[src/rtl/rate_div_counter_gen_pkg.sv]
// rate_div_counter_gen_pkg: speed encodings and default divider settings for rate_div_counter_gen
package rate_div_counter_gen_pkg;
  localparam logic [1:0] SPD_0 = 2'b00;
  localparam logic [1:0] SPD_1 = 2'b01;
  localparam logic [1:0] SPD_2 = 2'b10;
  localparam logic [1:0] SPD_3 = 2'b11;
  localparam int DIV_W_DEF = 11;
  localparam int DIV0_DEF = 0;
  localparam int DIV1_DEF = 499;
  localparam int DIV2_DEF = 999;
  localparam int DIV3_DEF = 1999;
endpackage

[src/rtl/rate_divider_gen.sv]
// rate_divider_gen: speed-selected down-counting divider producing a one-cycle tick_en
module rate_divider_gen
  import rate_div_counter_gen_pkg::*;
#(
  parameter int DIV_W = DIV_W_DEF,
  parameter int DIV0 = DIV0_DEF,
  parameter int DIV1 = DIV1_DEF,
  parameter int DIV2 = DIV2_DEF,
  parameter int DIV3 = DIV3_DEF
) (
  input  logic       ClockIn,
  input  logic       Clear_b,
  input  logic       Enable,
  input  logic       Load,
  input  logic [1:0] Speed,
  output logic       tick_en
);
  logic [DIV_W-1:0] div, reload;
  logic [1:0] speed_q;
  if (DIV0 < 0 || DIV1 < 0 || DIV2 < 0 || DIV3 < 0 ||
      DIV0 >= 2**DIV_W || DIV1 >= 2**DIV_W || DIV2 >= 2**DIV_W || DIV3 >= 2**DIV_W) begin : g_bad_div
    $error("rate_divider_gen: reload value does not fit in DIV_W bits");
  end
  always_comb begin
    case (Speed)
      SPD_0:   reload = DIV_W'(DIV0);
      SPD_1:   reload = DIV_W'(DIV1);
      SPD_2:   reload = DIV_W'(DIV2);
      SPD_3:   reload = DIV_W'(DIV3);
      default: reload = DIV_W'(DIV3);
    endcase
  end
  // a speed change restarts the period without stepping the counter
  assign tick_en = Clear_b && !Load && Enable && Speed == speed_q && div == '0;
  always_ff @(posedge ClockIn) begin
    speed_q <= Speed;
    if (!Clear_b) div <= '0;
    else if (Load || (Enable && (Speed != speed_q || div == '0))) div <= reload;
    else if (Enable) div <= div - DIV_W'(1);
  end
endmodule

[src/rtl/rate_div_counter_gen.sv]
// rate_div_counter_gen: rate-divided up/down counter with load, run/pause, Tick and Wrap pulses
// CNT_SAT_EN: when defined the counter saturates at its ends instead of wrapping
module rate_div_counter_gen
  import rate_div_counter_gen_pkg::*;
#(
  parameter int CNT_W = 4,
  parameter int DIV_W = DIV_W_DEF,
  parameter int DIV0 = DIV0_DEF,
  parameter int DIV1 = DIV1_DEF,
  parameter int DIV2 = DIV2_DEF,
  parameter int DIV3 = DIV3_DEF
) (
  input  logic             ClockIn,
  input  logic             Clear_b,
  input  logic             Enable,
  input  logic [1:0]       Speed,
  input  logic             Up,
  input  logic             Load,
  input  logic [CNT_W-1:0] LoadValue,
  output logic [CNT_W-1:0] CounterValue,
  output logic             Tick,
  output logic             Wrap
);
`ifdef CNT_SAT_EN
  localparam bit SAT = 1'b1;
`else
  localparam bit SAT = 1'b0;
`endif
  logic tick_en, at_end;
  rate_divider_gen #(
    .DIV_W(DIV_W), .DIV0(DIV0), .DIV1(DIV1), .DIV2(DIV2), .DIV3(DIV3)
  ) u_div (
    .ClockIn(ClockIn),
    .Clear_b(Clear_b),
    .Enable(Enable),
    .Load(Load),
    .Speed(Speed),
    .tick_en(tick_en)
  );
  assign at_end = Up ? &CounterValue : ~|CounterValue;
  always_ff @(posedge ClockIn) begin
    if (!Clear_b) begin
      CounterValue <= '0;
      Tick <= 1'b0;
      Wrap <= 1'b0;
    end else if (Load) begin
      CounterValue <= LoadValue;
      Tick <= 1'b0;
      Wrap <= 1'b0;
    end else begin
      Tick <= tick_en;
      Wrap <= tick_en && at_end;
      if (tick_en && !(SAT && at_end))
        CounterValue <= Up ? CounterValue + CNT_W'(1) : CounterValue - CNT_W'(1);
    end
  end
endmodule

[config.mk]
export PLATFORM = asap7
export DESIGN_NAME = rate_div_counter_gen
export DESIGN_NICKNAME = d
export VERILOG_FILES = /design/src/rtl/rate_div_counter_gen_pkg.sv /design/src/rtl/rate_divider_gen.sv /design/src/rtl/rate_div_counter_gen.sv
export SDC_FILE = /design/constraint.sdc
export NUM_CORES = 1
export LEC_CHECK = 0
export BUFFER_PORTS_ARGS = -buffer_cell BUFx3_ASAP7_75t_R
export CAP_MARGIN = 10
export CORE_ASPECT_RATIO = 0.6
export CORE_MARGIN = 0.5
export CORE_UTILIZATION = 40
export CORNER = TC
export CTS_CLUSTER_DIAMETER = 15
export DETAILED_ROUTE_END_ITERATION = 8
export PLACE_DENSITY = 0.61
export SLEW_MARGIN = 20
export SYNTH_ARGS = -nofsm -noshare
export SYNTH_HDL_FRONTEND = slang
export SYNTH_HIERARCHICAL = 1
export SYNTH_MINIMUM_KEEP_SIZE = 0
export SYNTH_SLANG_ARGS = --single-unit
[constraint.sdc]
# times in ps, capacitances in fF
create_clock -name ClockIn -period 700 [get_ports ClockIn]
set_clock_uncertainty 5 [all_clocks]
set_input_delay 140 -clock ClockIn [delete_from_list [all_inputs] [get_ports ClockIn]]
set_output_delay 140 -clock ClockIn [all_outputs]
set_load 0.5 [all_outputs]
==> results summary, run 1 <==
The clock insertion delay at the later pin of the skew report is 47 ps. The y dimension of the die came out at 6.129 um. The placer's final routability congestion estimate is 0.5153. Summed over all cells, the static leakage comes to 17.00 nW. The largest buffer count on any clock path came out at 2. Each instance of the synthesized netlist takes up on average 0.1262 um2.

The library cell with the largest summed area after synthesis is DFFHQNx1_ASAP7_75t_R. After clock tree synthesis, the clock-pin slew on the worst setup and hold paths is 33 ps. The min-delay analysis places its worst path in the category flip-flop to flip-flop. The clock net sink count came out at 19. Yosys attributes the largest share of cell area to DFFHQNx1_ASAP7_75t_R (32%), XNOR2x2_ASAP7_75t_R (6.4%), AND2x2_ASAP7_75t_R (6.0%). The total power of the final layout is 0.00007747 W. The tool flagged a number of max-cap violations equal to 0. The period utilization came out at 0.5382. After clock tree synthesis, the setup repair step added 0 buffers. The cell at the root of the clock tree is BUFx2_ASAP7_75t_R. The number of violations reported at the end of detailed-routing iteration 0 is 25. The number of port buffers came out at 16.

The post-route setup TNS came out at 0 ps. The element type at the critical path end is a flip-flop. The via density per instance is 6.589. The largest net degree at the start of global routing came out at 25. The maximum ir drop on the vdd rail came out at 895.5 uV.

The ratio of cells with drive above 1 in the final layout is 0.4615. The initial core utilization is 0.4257. The share of synthesized area in the top cell type comes to 0.3159. For this run, the detailed router's first-pass iteration total came to 2. The die outline area is 58.52 um2. The final non-filler cell total is 192. Headroom to the max-slew limit came out at 0.7784.

After detailed placement, the design holds a cell count of 188. The core area came out at 41.20 um2. CTS built an H-tree with a depth of 1. The count of hold-fix buffers inserted at cts is 0. The setup path with the least slack is of type input pin to flip-flop. After global routing the overflow that remains totals 0. The width of the chip is 9.548 um. Subtracting the final worst setup slack from the clock period gives 376.8 ps. Setup violations remaining at the end of the flow were counted as 0. The number of distinct library cell variants in the gate-level netlist after synthesis came out at 35.

The final layout contains 169 nets. The total of cells resized after clock tree synthesis came out at 0. The Yosys warning count came out at 33. The average wire per cell in the routed design came out at 1.578 um.

The floorplan has 18 rows. Compared with the post-synthesis result, the final layout area differs by 13.80%. The via count of the first global-routing pass came to 1116. The startpoint class of the critical path is an input pin. Wires add up to 303 um.

For this run, asynchronously set or reset flops after synthesis account for 0. The CTS buffer count came out at 3. Along the worst path, the maximum fanout reaches 7. Synthesis inferred 19 register bits. The transition at the pin with the smallest max-transition slack came out at 70.91 ps. After synthesis, the most frequently instantiated cells are DFFHQNx1_ASAP7_75t_R (19), INVx1_ASAP7_75t_R (18), AND2x2_ASAP7_75t_R (12). The via count came out at 1265.

The area of the mapped netlist is 17.54 um2. For this run, the register share of the synthesized area comes to 0.3159. The highest achievable clock rate is 2.654 GHz.

The post-detailed-placement half-perimeter wirelength came out at 226.3 um. The number of pins with negative max-slew slack in the final report is 0. The worst hold margin is 71.20 ps. Grouping stages by cell kind, the critical path spends the most delay in simple AND/OR/NAND/NOR gates.

TritonCTS built the clock tree. Walking the worst path, the cells encountered are BUFx3 -> XNOR2x2 -> OR3x1 -> INVx1 -> AND5x1 -> AND2x2 -> XNOR2x1 -> OA211x2. The power per unit of standard cell area came out at 3881 mW/mm2.

The layout filler cell count came out at 223. 17 I/O pins were placed. The flow ran to the end, and the final reports show no timing, DRC or antenna violations. The number of nets in the synthesized netlist is 151. Setup repair after global routing left no endpoint under its margin. The number of buffers and inverters on the critical path came out at 2. The count of antenna diodes in the layout came out at 0. Among all flip-flop cells after synthesis, the most frequent one is DFFHQNx1_ASAP7_75t_R. Data arrives at the worst endpoint at 407 ps. The total global-route track usage came out at 0.06959. The slowest library cell on the worst path is AND5x1_ASAP7_75t_R.

For this run, design rule violations remaining after detail routing come to 0. The source of the critical timing path is Speed[1]. Yosys instantiated no cell more often than DFFHQNx1_ASAP7_75t_R. The residual antenna-violating net count after detailed routing came out at 0.

The startpoint identified for the worst hold timing path is u_div/div[10]$_SDFFE_PN0P_. The synthesized instance count is 139. The first global-routing pass estimated 501 um of wire. The hold violation total from the final report came out at 0. The maximum single-stage delay on the critical path is 62 ps. Data on the critical path is required at its endpoint by 730 ps. The launch point of the worst reg-to-reg path is u_div/div[2]$_SDFFE_PN0P_.
## per-layer routing
metal	up-vias	GRT usage	wire (um)
M1	514	-	-
M3	70	0.1156	127
M7	-	0	0
M2	669	0.1871	148
M6	0	0	0
M4	12	0.02504	20
M5	0	0.01356	6
## final timing paths
kind / to / slack (ps) / cells after the start
setup / recovery: CounterValue[2]$_SDFFE_PN0P_ / 323 / 8
hold / removal: u_div/div[10]$_SDFFE_PN0P_ / 71 / 2
setup reg to reg: CounterValue[2]$_SDFFE_PN0P_ / 366 / 6
hold reg to reg: u_div/div[10]$_SDFFE_PN0P_ / 71 / 2
## stage by stage
stage / setup slack, ps / instance area, um2 / util
after floorplan: 308.1 / 17.54 / -
after global placement: 274.1 / 19.67 / 0.4774
after detailed placement: 270.5 / 19.67 / 0.4774
after global routing: 320.4 / 19.96 / 0.4844
after CTS: 326.8 / 19.96 / 0.4844
final: 323.2 / 19.96 / 0.4844
## cells by family after synthesis
logic type / Yosys count / share of synthesized area
AO/OA/AOI/OAI: 29 / 0.1870
adder cells (fa/ha/maj): 1 / 0.01164
XOR/XNOR: 10 / 0.09310
AND/OR/NAND/NOR: 55 / 0.3126
flip-flops: 19 / 0.3159
buffers and inverters: 25 / 0.07980
## cell type report
type	instances	area, um2	area share
Multi-Input combinational cell	95	10.60	0.5310
Tap cell	36	1.050	0.05259
Inverter	22	1.079	0.05405
Timing Repair Buffer	16	1.400	0.07012
Clock buffer	4	0.2916	0.01461
Sequential cell	19	5.540	0.2776
## registers in the layout, indices dropped and copies added, names as in the netlist
name	flops
Tick	1
CounterValue	4
u_div/speed_q	2
u_div/div	11
Wrap	1
## report_power, final
| group | switching [W] | internal, W | leakage [nW] |
|---|---|---|---|
| registers | 0.00000304 | 0.0000348 | 4.29 |
| logic | 0.0000104 | 0.0000129 | 12.4 |
| clock network | 0.0000103 | 0.00000584 | 0.273 |
| total | 0.0000238 | 0.0000536 | 17.0 |
## cell usage in the layout, fill, tap and decap left out, types with 7 or more instances in the layout
master and n:
AND2x2_ASAP7_75t_R 12, AND3x1_ASAP7_75t_R 11, AND4x2_ASAP7_75t_R 7, BUFx3_ASAP7_75t_R 16
DFFHQNx1_ASAP7_75t_R 19, INVx1_ASAP7_75t_R 18, OA21x2_ASAP7_75t_R 10, XNOR2x2_ASAP7_75t_R 7
## worst min-delay path: stages (launching register included)
cell                  delay (ps)
DFFHQNx1_ASAP7_75t_R          60
AOI211x1_ASAP7_75t_R          12
OA21x2_ASAP7_75t_R            23
Note: power is estimated with default switching activity, not from simulation.
==> run 2, diff against run 1 <==
Settings changed: ABC_AREA set to 1, PLACE_DENSITY 0.61 to 0.63.
Clock period 700 ps to 330 ps, I/O delays scaled along.
==> run 2 against run 1 <==
  * Sequential cell count unchanged
  * Combinational power rose to 2.6 times the previous value
  * Sequential share of layout area down 2.9 points
  * Design area increased by 12%
  * Core utilization rose by 0.067 points
  * Critical path type is now flip-flop to flip-flop
  * Critical endpoint unchanged
  * Largest power group unchanged
==> results summary, run 2 <==
The worst hold margin is 15.13 ps (was 71.20 ps). The basic-gate share of the synthesized area counting and, or, nand and nor cells is 0.3079 (was 0.3126). The area of the mapped netlist was 19.46 um2 (was 17.54 um2). The startpoint class of the critical path is a flip-flop (was input pin). The CTS tree is done (unchanged). The total global-route track usage came out at 0.06898 (was 0.06959). The number of register bits inferred by synthesis came out at 19 (unchanged).

The number of DRC violations after detailed routing came to 0 (unchanged). Timing would allow up to 3.363 GHz. The first-pass GRT wire length came out at 551 um (was 501 um). The end-of-flow core utilization came out at 0.4851 (was 0.4844).

The transition at the pin with the smallest max-transition slack came out at 125.1 ps (was 70.91 ps). The final non-filler cell total came out at 216 (was 192). The element type at the critical path end was a flip-flop (unchanged). The async set-or-reset flop fraction in the synthesized netlist came out at 0 (unchanged). The y dimension of the die is 6.403 um (was 6.129 um). The via count of the first global-routing pass is 1180 (was 1116).

The number of cells in the design after placement came out at 212 (was 188). The first-pass iteration count of the detailed router came out at 3 (was 2). The largest net degree at the start of global routing is 12 (was 25). The required time of the critical path is 360 ps (was 730 ps). The power per unit of standard cell area came out at 8259 mW/mm2 (was 3881 mW/mm2). The ratio of cells with drive above 1 in the final layout came out at 0.2921 (was 0.4615). The clock-pin slew reported for the worst setup and hold paths after clock tree synthesis is 33 ps (about the same).

The post-layout net count was 191 (was 169). The synthesized-area fraction occupied by ao, oa, aoi and oai cells is 0.2142 (was 0.1870). The cell row count is 19 (was 18). The number of port buffers was 16 (unchanged). The via density per instance is 6.014 (was 6.589). The routed wire length came out at 323 um (was 303 um). The count of endpoints failing setup in the final report is 0 (unchanged). The total of cells resized after clock tree synthesis is 0 (unchanged). The count of hold-fix buffers inserted at cts is 0 (unchanged). The CTS buffer count is 3 (unchanged). The core area was 45.99 um2 (was 41.20 um2). The top-level I/O count came to 17 (unchanged). The clock net sink count came out at 19 (unchanged).

The most common library cell in the layout ignoring fill and taps is AOI21x1_ASAP7_75t_R (was DFFHQNx1_ASAP7_75t_R). The average wire per cell in the routed design came out at 1.495 um (was 1.578 um). Counting I/O delays and the setup requirement, the final critical path takes 297.4 ps. The placer's final routability congestion estimate was 0.5390 (was 0.5153).

The dominant register cell in the synthesized netlist is DFFHQNx1_ASAP7_75t_R (unchanged). The post-route setup TNS is 0 ps (unchanged). The number of cells traversed by the worst register-to-register path is 9 (was 6). The total power of the final layout came to 0.0001842 W (was 0.00007747 W). The flip-flop count of the largest register after layout came out at 11 (unchanged).

The most numerous cell in the Yosys netlist is AOI21x1_ASAP7_75t_R (was DFFHQNx1_ASAP7_75t_R). The largest buffer count on any clock path is 2 (unchanged). The layout filler cell count came out at 216 (was 223). Status: complete, no violations (unchanged). The synthesized net count is 170 (was 151). The number of maximum-capacitance constraint violations is 0 (unchanged).

The register with the most flip-flops is u_div/div (unchanged). The initial core utilization came out at 0.4233 (was 0.4257). The via count is 1299 (was 1265). The Yosys warning count came to 33 (unchanged).

The residual antenna-violating net count after detailed routing came out at 0 (unchanged). Of the available clock period, the critical path in the final layout requires 0.9012. The fraction of post-synthesis cell area in the top cell type by area came out at 0.2846 (was 0.3159).

The setup fix buffers added after clock tree synthesis came out at 0 (unchanged). The kind of critical path is flip-flop to flip-flop (was input pin to flip-flop). The mean area per synthesized cell came out at 0.1232 um2 (was 0.1262 um2). Regs by FF count: u_div/div (11), CounterValue (4), u_div/speed_q (2) (unchanged). The static leakage was 17.71 nW (was 17.00 nW). RSZ-0062 raised after global routing: no (unchanged). The number of violations reported at the end of detailed-routing iteration 0 is 51 (was 25). The worst-case headroom to the max-slew limit is 0.6090 (was 0.7784). The largest family of logic cells by synthesized area was simple AND/OR/NAND/NOR gates (unchanged).

The count of antenna diodes in the layout was 0 (unchanged). The library cell with the largest summed area after synthesis is DFFHQNx1_ASAP7_75t_R (unchanged). The number of pins with negative max-slew slack in the final report is 0 (unchanged). The area added between synthesis and finish came to 14.61% (was 13.80%). Most used cells in the layout excluding fill and tap cells: AOI21x1_ASAP7_75t_R (23), INVx1_ASAP7_75t_R (21), BUFx3_ASAP7_75t_R (20), DFFHQNx1_ASAP7_75t_R (19), NAND2x1_ASAP7_75t_R (19) (was DFFHQNx1_ASAP7_75t_R (19), INVx1_ASAP7_75t_R (18), BUFx3_ASAP7_75t_R (16), AND2x2_ASAP7_75t_R (12), AND3x1_ASAP7_75t_R (11)). The die outline area is 64.06 um2 (was 58.52 um2). The classification of the worst-slack hold path is input pin to flip-flop (was flip-flop to flip-flop). The instance count along the most critical hold path was 1 (was 2).

The adder-cell area share of the yosys netlist came out at 0.01049 (was 0.01164). The synthesized instance count came out at 158 (was 139). The number of H-tree levels is 1 (unchanged). The number of distinct library cell variants in the gate-level netlist after synthesis is 26 (was 35). The area share of xor/xnor cells in the synthesized design is 0.09064 (was 0.09310). The clock insertion delay at the later pin of the skew report is 47 ps (about the same). Leading cell types by count after synthesis: AOI21x1_ASAP7_75t_R (23), INVx1_ASAP7_75t_R (21), DFFHQNx1_ASAP7_75t_R (19), NAND2x1_ASAP7_75t_R (19), NOR2x1_ASAP7_75t_R (12) (was DFFHQNx1_ASAP7_75t_R (19), INVx1_ASAP7_75t_R (18), AND2x2_ASAP7_75t_R (12)). The total global routing overflow is 0 (unchanged).

The hold violation total from the final report came out at 0 (unchanged). The cell at the root of the clock tree is BUFx2_ASAP7_75t_R (unchanged). The critical-path maximum fanout came to 6 (was 7).

Most area-consuming cells after synthesis: DFFHQNx1_ASAP7_75t_R (28%), AOI21x1_ASAP7_75t_R (14%), NAND2x1_ASAP7_75t_R (8.5%) (was DFFHQNx1_ASAP7_75t_R (32%), XNOR2x2_ASAP7_75t_R (6.4%), AND2x2_ASAP7_75t_R (6.0%)). The data arrival time of the critical path came out at 327 ps (was 407 ps). The proportion of synthesized chip area in sequential cells came out at 0.2846 (was 0.3159). The post-detailed-placement half-perimeter wirelength came to 260.3 um (was 226.3 um). The width of the chip was 10.01 um (was 9.548 um). The maximum ir drop on the vdd rail is 2091 uV (was 895.5 uV).
run 2: layout make-up:
type                       instances  area [um2]  share of cell area
clock buffer                       4      0.4228             0.01895
inverter                          25       1.210             0.05425
multi-input combinational        109       12.13              0.5438
sequential                        19       5.540              0.2484
tap                               38       1.108             0.04967
timing repair buffer              21       1.895             0.08497
run 2: through the flow:
step,instance area [um2],worst slack (ps)
CTS,22.31,32.78
floorplan,19.46,28.23
finish,22.31,32.62
global placement,21.88,28.82
global route,22.31,21.06
detailed placement,21.88,23.86
run 2: cells by family after synthesis:
logic type | count (synthesis)
AND/OR/NAND/NOR | 59
AO/OA/AOI/OAI | 38
buffers and inverters | 30
flip-flops | 19
XOR/XNOR | 11
adder cells (fa/ha/maj) | 1
run 2: worst paths after layout:
kind                                  end  slack (ps)                  startpoint
max          CounterValue[2]$_SDFFE_PN0P_          33   u_div/div[1]$_SDFFE_PN0P_
min              u_div/speed_q[0]$_DFF_P_          15                    Speed[0]
max reg2reg  CounterValue[2]$_SDFFE_PN0P_          33   u_div/div[1]$_SDFFE_PN0P_
min reg2reg    u_div/div[10]$_SDFFE_PN0P_          67  u_div/div[10]$_SDFFE_PN0P_
run 2: worst max-delay path, cell delays in order (launching register included):
cell                  delay [ps]
DFFHQNx1_ASAP7_75t_R          78
NAND2x2_ASAP7_75t_R           18
NOR2x2_ASAP7_75t_R            25
NAND3x1_ASAP7_75t_R           18
INVx1_ASAP7_75t_R             11
AND4x1_ASAP7_75t_R            32
INVx1_ASAP7_75t_R             15
OR3x2_ASAP7_75t_R             42
AO21x1_ASAP7_75t_R            27
OAI21x1_ASAP7_75t_R           12
run 2: power breakdown:
group	internal [W]	switching (W)	total, W
clock	0.0000221	0.0000223	0.0000444
combinational	0.0000275	0.0000331	0.0000606
sequential	0.0000731	0.00000624	0.0000793
total	0.000123	0.0000616	0.000184
run 2: routing by layer:
layer / wire length, um / GRT usage
M2: 165 / 0.1998
M3: 125 / 0.09584
M4: 23 / 0.02833
M5: 8 / 0.01846
M6: 0 / 0
M7: 0 / 0
